==> src/rtl/lsu_pkg.sv <==
// Shared definitions for the load/store unit: RV32I width codes, FSM states,
// the latched request record and the accept-time error check.
package lsu_pkg;

  localparam logic [2:0] F3_B  = 3'b000;
  localparam logic [2:0] F3_H  = 3'b001;
  localparam logic [2:0] F3_W  = 3'b010;
  localparam logic [2:0] F3_BU = 3'b100;
  localparam logic [2:0] F3_HU = 3'b101;

  typedef enum logic [1:0] {
    LSU_IDLE  = 2'd0,
    LSU_READ  = 2'd1,
    LSU_WRITE = 2'd2,
    LSU_RESP  = 2'd3
  } lsu_state_e;

  // Only the byte lane survives past accept; the word address lives in mem_address.
  typedef struct packed {
    logic        write;
    logic [2:0]  funct3;
    logic [1:0]  lane;
    logic [31:0] wdata;
  } lsu_req_t;

  function automatic logic lsu_req_error(input logic        write,
                                         input logic [2:0]  funct3,
                                         input logic [31:0] addr,
                                         input logic [31:0] mem_words);
    logic illegal, misaligned, out_of_range;
    if (write) illegal = !(funct3 inside {F3_B, F3_H, F3_W});
    else       illegal = !(funct3 inside {F3_B, F3_H, F3_W, F3_BU, F3_HU});
    misaligned   = ((funct3[1:0] == 2'b01) && addr[0]) ||
                   ((funct3[1:0] == 2'b10) && (addr[1:0] != 2'b00));
    out_of_range = ({2'b00, addr[31:2]} >= mem_words);
    return illegal | misaligned | out_of_range;
  endfunction

endpackage

==> src/rtl/lsu_lane_align.sv <==
// Combinational lane steering: sub-word load extract/extend and sub-word
// store merge into the word read back from memory.
module lsu_lane_align
  import lsu_pkg::*;
(
  input  logic [2:0]  funct3,
  input  logic [1:0]  lane,
  input  logic [31:0] word,
  input  logic [31:0] wdata,
  output logic [31:0] load_data,
  output logic [31:0] store_data
);

  logic [3:0][7:0]  bytes, merged_b;
  logic [1:0][15:0] halves, merged_h;
  logic [7:0]       sel_b;
  logic [15:0]      sel_h;

  always_comb begin
    bytes  = word;
    halves = word;
    sel_b  = bytes[lane];
    sel_h  = halves[lane[1]];

    case (funct3)
      F3_B:    load_data = {{24{sel_b[7]}}, sel_b};
      F3_BU:   load_data = {24'b0, sel_b};
      F3_H:    load_data = {{16{sel_h[15]}}, sel_h};
      F3_HU:   load_data = {16'b0, sel_h};
      default: load_data = word;
    endcase

    merged_b           = word;
    merged_b[lane]     = wdata[7:0];
    merged_h           = word;
    merged_h[lane[1]]  = wdata[15:0];

    case (funct3[1:0])
      2'b00:   store_data = merged_b;
      2'b01:   store_data = merged_h;
      default: store_data = wdata;
    endcase
  end

endmodule

==> src/rtl/load_store_unit.sv <==
// Single-outstanding load/store initiator for a word-only data memory with
// async read and sync write; sub-word stores go through read-modify-write.
module load_store_unit
  import lsu_pkg::*;
#(
  parameter int MEM_WORDS = 64
) (
  input  logic        clock,
  input  logic        reset,
  input  logic        req_valid,
  output logic        req_ready,
  input  logic        req_write,
  input  logic [2:0]  req_funct3,
  input  logic [31:0] req_address,
  input  logic [31:0] req_wdata,
  output logic        resp_valid,
  output logic [31:0] resp_rdata,
  output logic        resp_error,
  output logic        mem_write_enable,
  output logic [31:0] mem_address,
  output logic [31:0] mem_write_data,
  input  logic [31:0] mem_read_data
);

  localparam logic [31:0] MEM_WORDS_L = 32'(MEM_WORDS);

  lsu_state_e  state_q, state_d;
  lsu_req_t    req_q, req_d;
  logic        req_ready_q, req_ready_d;
  logic        resp_valid_q, resp_valid_d;
  logic        resp_error_q, resp_error_d;
  logic [31:0] resp_rdata_q, resp_rdata_d;
  logic        mem_we_q, mem_we_d;
  logic [31:0] mem_addr_q, mem_addr_d;
  logic [31:0] mem_wdata_q, mem_wdata_d;
  logic [31:0] load_data, store_data;

  lsu_lane_align u_align (
    .funct3     (req_q.funct3),
    .lane       (req_q.lane),
    .word       (mem_read_data),
    .wdata      (req_q.wdata),
    .load_data  (load_data),
    .store_data (store_data)
  );

  // Every output is registered: next-cycle values are decided here per state.
  always_comb begin
    state_d      = state_q;
    req_d        = req_q;
    req_ready_d  = 1'b0;
    resp_valid_d = 1'b0;
    resp_error_d = 1'b0;
    resp_rdata_d = '0;
    mem_we_d     = 1'b0;
    mem_addr_d   = '0;
    mem_wdata_d  = '0;

    case (state_q)
      LSU_IDLE: begin
        req_ready_d = 1'b1;
        if (req_valid && req_ready_q) begin
          req_d       = '{write: req_write, funct3: req_funct3,
                          lane: req_address[1:0], wdata: req_wdata};
          req_ready_d = 1'b0;
          if (lsu_req_error(req_write, req_funct3, req_address, MEM_WORDS_L)) begin
            state_d      = LSU_RESP;
            resp_valid_d = 1'b1;
            resp_error_d = 1'b1;
          end else if (req_write && (req_funct3 == F3_W)) begin
            state_d     = LSU_WRITE;
            mem_we_d    = 1'b1;
            mem_addr_d  = {req_address[31:2], 2'b00};
            mem_wdata_d = req_wdata;
          end else begin
            state_d    = LSU_READ;
            mem_addr_d = {req_address[31:2], 2'b00};
          end
        end
      end
      LSU_READ: begin
        if (req_q.write) begin
          state_d     = LSU_WRITE;
          mem_we_d    = 1'b1;
          mem_addr_d  = mem_addr_q;
          mem_wdata_d = store_data;
        end else begin
          state_d      = LSU_RESP;
          resp_valid_d = 1'b1;
          resp_rdata_d = load_data;
        end
      end
      LSU_WRITE: begin
        state_d      = LSU_RESP;
        resp_valid_d = 1'b1;
      end
      default: begin
        state_d     = LSU_IDLE;
        req_ready_d = 1'b1;
      end
    endcase
  end

  always_ff @(posedge clock) begin
    if (reset) begin
      state_q      <= LSU_IDLE;
      req_q        <= '0;
      req_ready_q  <= 1'b1;
      resp_valid_q <= 1'b0;
      resp_error_q <= 1'b0;
      resp_rdata_q <= '0;
      mem_we_q     <= 1'b0;
      mem_addr_q   <= '0;
      mem_wdata_q  <= '0;
    end else begin
      state_q      <= state_d;
      req_q        <= req_d;
      req_ready_q  <= req_ready_d;
      resp_valid_q <= resp_valid_d;
      resp_error_q <= resp_error_d;
      resp_rdata_q <= resp_rdata_d;
      mem_we_q     <= mem_we_d;
      mem_addr_q   <= mem_addr_d;
      mem_wdata_q  <= mem_wdata_d;
    end
  end

  assign req_ready        = req_ready_q;
  assign resp_valid       = resp_valid_q;
  assign resp_error       = resp_error_q;
  assign resp_rdata       = resp_rdata_q;
  assign mem_write_enable = mem_we_q;
  assign mem_address      = mem_addr_q;
  assign mem_write_data   = mem_wdata_q;

endmodule

==> config.mk <==
export PLATFORM = asap7
export DESIGN_NAME = load_store_unit
export DESIGN_NICKNAME = d
export VERILOG_FILES = /design/src/rtl/lsu_pkg.sv /design/src/rtl/lsu_lane_align.sv /design/src/rtl/load_store_unit.sv
export SDC_FILE = /design/constraint.sdc
export NUM_CORES = 1
export LEC_CHECK = 0
export ABC_AREA = 0
export BUFFER_PORTS_ARGS = -buffer_cell BUFx2_ASAP7_75t_R
export CORE_UTILIZATION = 50
export CORNER = TC
export CTS_BUF_LIST = BUFx16f_ASAP7_75t_R
export CTS_CLUSTER_SIZE = 24
export DETAILED_ROUTE_END_ITERATION = 6
export GPL_TIMING_DRIVEN = 0
export HOLD_SLACK_MARGIN = 15.0
export PLACE_DENSITY = 0.83
export SYNTH_ARGS = -nofsm -noshare
export SYNTH_HDL_FRONTEND = slang
export SYNTH_HIERARCHICAL = 1
export SYNTH_MINIMUM_KEEP_SIZE = 0
export SYNTH_SLANG_ARGS = --single-unit
==> constraint.sdc <==
# times in ps, capacitances in fF
create_clock -name clock -period 310 [get_ports clock]
set_input_delay 15.5 -clock clock [delete_from_list [all_inputs] [get_ports clock]]
set_output_delay 15.5 -clock clock [all_outputs]
set_load 2 [all_outputs]
==> impl_metrics.tcl <==
set metrics [dict create \
    routed_via_count_divided_by_cell_count 6.641 \
    critPathMaxFanout 10 \
    clkTransAtPathRegs_ps 11 \
    layout.filler_cells 787 \
    hold-path-cell-count 4 \
    run_status "finished, final reports clean" \
    min-delay-start "req_wdata[20]" \
    worst_pin_slew_ps 71.65 \
    timing.clock.skew_ps 9.268 \
    worst_min_delay_path_class "primary input to flop" \
    ff2ff_setup_slack_ps 16 \
    r2r-start "state_q[1]" \
    routed_wirelength_um 2418 \
    drive_above_1_share_pct 61.56 \
    global_route_usage_over_all_layers_pct 12.86 \
    detail_route.wl_per_cell_um 2.084 \
    syn_area_um2 85.10 \
    report.final.slew_viol_count 0 \
    multi_input_gate_area_in_the_final_layout_um2 39.98 \
    sequential_cell_area_um2 33.24 \
    ff2ff_path_depth 6 \
    post_cts.resized_instances 0 \
    p_int_mw 1.081 \
    numCtsBuffers 17 \
    place_hpwl_um 1737 \
    rsz0062_at_grt "false" \
    die_h_um 15.05 \
    final_min_period_over_clock_period_pct 94.88 \
    iteration_count_of_the_initial_detailed_routing_pass 4 \
    crit_slowest_cell "AND4x1_ASAP7_75t_R" \
    comb_power_share_pct 26.5 \
    syn_avg_cell_area_um2 0.1244 \
    finalSetupViolations 0 \
    timing.critical_path.required_ps 352 \
    seq_power_share_pct 34.0 \
    final_hold_fails 0 \
    die_area_um2 226.4 \
    synthesis.yosys.warnings 33 \
    pin_count_of_the_biggest_net_entering_global_routing 17 \
    finish.net_count 1157 \
    die_w_um 15.05 \
    fin_crit_ps 294.1 \
    initial_utilization_pct 50.46 \
    area_growth_syn_to_layout_pct 39.75 \
    critical_path.top_delay_family "simple AND/OR/NAND/NOR gates" \
    ant_nets 0 \
    p_clk_share_pct 39.6 \
    powerDensity_mw_per_mm2 12470 \
    power_leakage_nw 118.7 \
    synth.ff_latch_count 114 \
    insertion_delay_ps 62 \
    maximum_buffer_depth_of_the_clock_tree 2 \
    cp.arrival_ps 336 \
    worst_hold_path.endpoint "mem_write_data[20]" \
    core_um2 168.7 \
    startpoint_type "flop" \
    cp_cell_sequence "BUFx2 -> AND4x1 -> AND2x2 -> AND4x2 -> BUFx6f -> AO22x2" \
    cts.sinks 114 \
    slowest_delay_ps 57 \
    setup_total_negative_slack_ps 0 \
    drt_iter0_markers 211 \
    drv.max_cap_violation_count 0 \
    ys_types 36 \
    holdWs_ps 16.88 \
    cts.htree.levels 4 \
    max_fclk_ghz 3.400 \
    power.switching_mw 0.4022 \
    top_level_i_o_count 203 \
    maxSlewHeadroom_pct 77.61 \
    first_global_vias 7348 \
    n_antenna_cell 0 \
    grt_first_pass_wirelength_um 3675 \
    portBuffers 176 \
    timing_worst_setup_path_type "flop to flop" \
    vdd.ir_drop.worst_mv 4.998 \
    core.rowCount 48 \
    routed-via-count 7703 \
    synth.yosys.seq_area_share_pct 39.06 \
    netlist_instances 684 \
    overflow 0 \
    worstPathBufferInverterCount 2 \
    power_switching_share_pct 27.12 \
    master_cell_of_the_clock_root_buffer "BUFx16f_ASAP7_75t_R" \
    worst_r2r_endpoint "mem_write_data[20]" \
    cts_tree "built" \
    finalWeightedCongestion 0.6130 \
    drt_drc_violations_left 0 \
    worst_setup_path_end_kind "flop" \
]
## flip-flops by register name (all words and copies together), names as in the netlist
register,count
resp_valid,1
req_q,38
state_q,2
mem_write_data,32
req_ready,1
mem_write_enable,1
resp_rdata,32
resp_error,1
mem_address,6
## power groups by stage
stage	clock (mW)	combinational [mW]	sequential [mW]
floorplan	0	0.277	0.512
finish	0.587	0.393	0.504
detailed placement	0	0.353	0.514
CTS	0.589	0.386	0.504
global placement	0	0.352	0.513
global route	0.603	0.406	0.505
## what timing repair did
item | 4_1_cts | 5_1_grt
hold buffers | 146 | 4
setup buffers | 0 | 0
hold endpoints to repair | 89 | 4
## worst min-delay path: stages
cell and delay, ps:
BUFx2_ASAP7_75t_R 15, BUFx2_ASAP7_75t_R 19, BUFx2_ASAP7_75t_R 18, AO22x2_ASAP7_75t_R 18
## cells in the final DEF, fill, tap and decap left out, drive strengths merged
cell type,Yosys,final
DFFHQN,114,114
OR4,5,5
NOR2,7,7
NOR3,1,1
AO21,38,38
OAI21,1,1
AND4,7,7
AND3,24,24
OA211,43,43
AO32,4,4
AOI211,1,1
OR5,1,1
AND5,1,1
OR3,19,19
OR2,35,35
NAND2,13,13
INV,126,138
TIELO,1,26
AO22,41,41
AND2,79,79
OA21,11,11
AO221,19,19
AOI21,1,1
BUF,72,415
AO222,20,20
## cells in the mapped netlist, drive strengths merged
cell | number | share of area [%]
AO221 | 19 | 3.3
NOR2 | 7 | 0.72
NOR3 | 1 | 0.34
NAND2 | 13 | 1.5
AND2 | 79 | 8.1
BUF | 72 | 7.3
INV | 126 | 6.6
OR3 | 19 | 2.0
OA211 | 43 | 5.9
AND3 | 24 | 2.6
OR4 | 5 | 0.60
AO22 | 41 | 6.8
AO32 | 4 | 0.55
TIELO | 1 | 0.051
AOI211 | 1 | 0.21
AO21 | 38 | 3.9
DFFHQN | 114 | 39
OR5 | 1 | 0.14
AND4 | 7 | 0.86
AND5 | 1 | 0.14
AOI21 | 1 | 0.14
AO222 | 20 | 4.1
OAI21 | 1 | 0.14
OA21 | 11 | 1.3
OR2 | 35 | 3.6
## how the worst max path moves through the flow
stage	startpoint	end	slack (ps)	depth (start not counted)
after CTS	state_q[1]	mem_write_data[16]	13	6
after detailed placement	state_q[1]	mem_write_data[16]	20	6
after global routing	state_q[1]	mem_write_data[12]	7	6
after global placement	state_q[1]	mem_write_data[21]	22	6
after floorplan	state_q[1]	mem_write_data[19]	51	6
final	state_q[1]	mem_write_data[20]	16	6
## through the flow
stage / power (mW) / cell area (um^2) / utilization [%] / setup slack, ps / std cells
2_1_floorplan: 0.7890 / 86.20 / - / 51.10 / 709
3_3_place_gp: 0.8656 / 101.8 / 60.37 / 21.89 / 981
3_5_place_dp: 0.8673 / 101.8 / 60.37 / 20.12 / 981
4_1_cts: 1.479 / 118.6 / 70.34 / 13.48 / 1156
5_1_grt: 1.514 / 118.9 / 70.51 / 7.286 / 1160
6_report: 1.483 / 118.9 / 70.51 / 15.88 / 1160
## routing by layer
layer / vias to the layer above / part of all wire, % / routed length (um) / GRT usage [%]
M1: 3018 / - / - / -
M2: 3903 / 33 / 802 / 25.76
M3: 659 / 50 / 1201 / 27.27
M4: 123 / 13 / 308 / 5.307
M5: 0 / 4.3 / 105 / 4.130
M6: 0 / 0 / 0 / 0
M7: - / 0 / 0 / 0
## layout make-up
type                       instances  share of cell area (%)
timing repair buffer             326                   19.98
inverter                         126                   4.732
tie                               26                  0.9562
tap                               96                   2.354
clock inverter                    12                  0.6007
sequential                       114                   27.95
multi-input combinational        371                   33.62
clock buffer                      17                   4.585
buffer                            72                   5.223
## cells by family after synthesis
family	after synthesis	synth area share (%)
buf+inv	198	13.91
simple gates	192	20.54
compound gates	179	26.43
flops	114	39.06
other cells	1	0.05140
(Power assumes the default switching activity.)
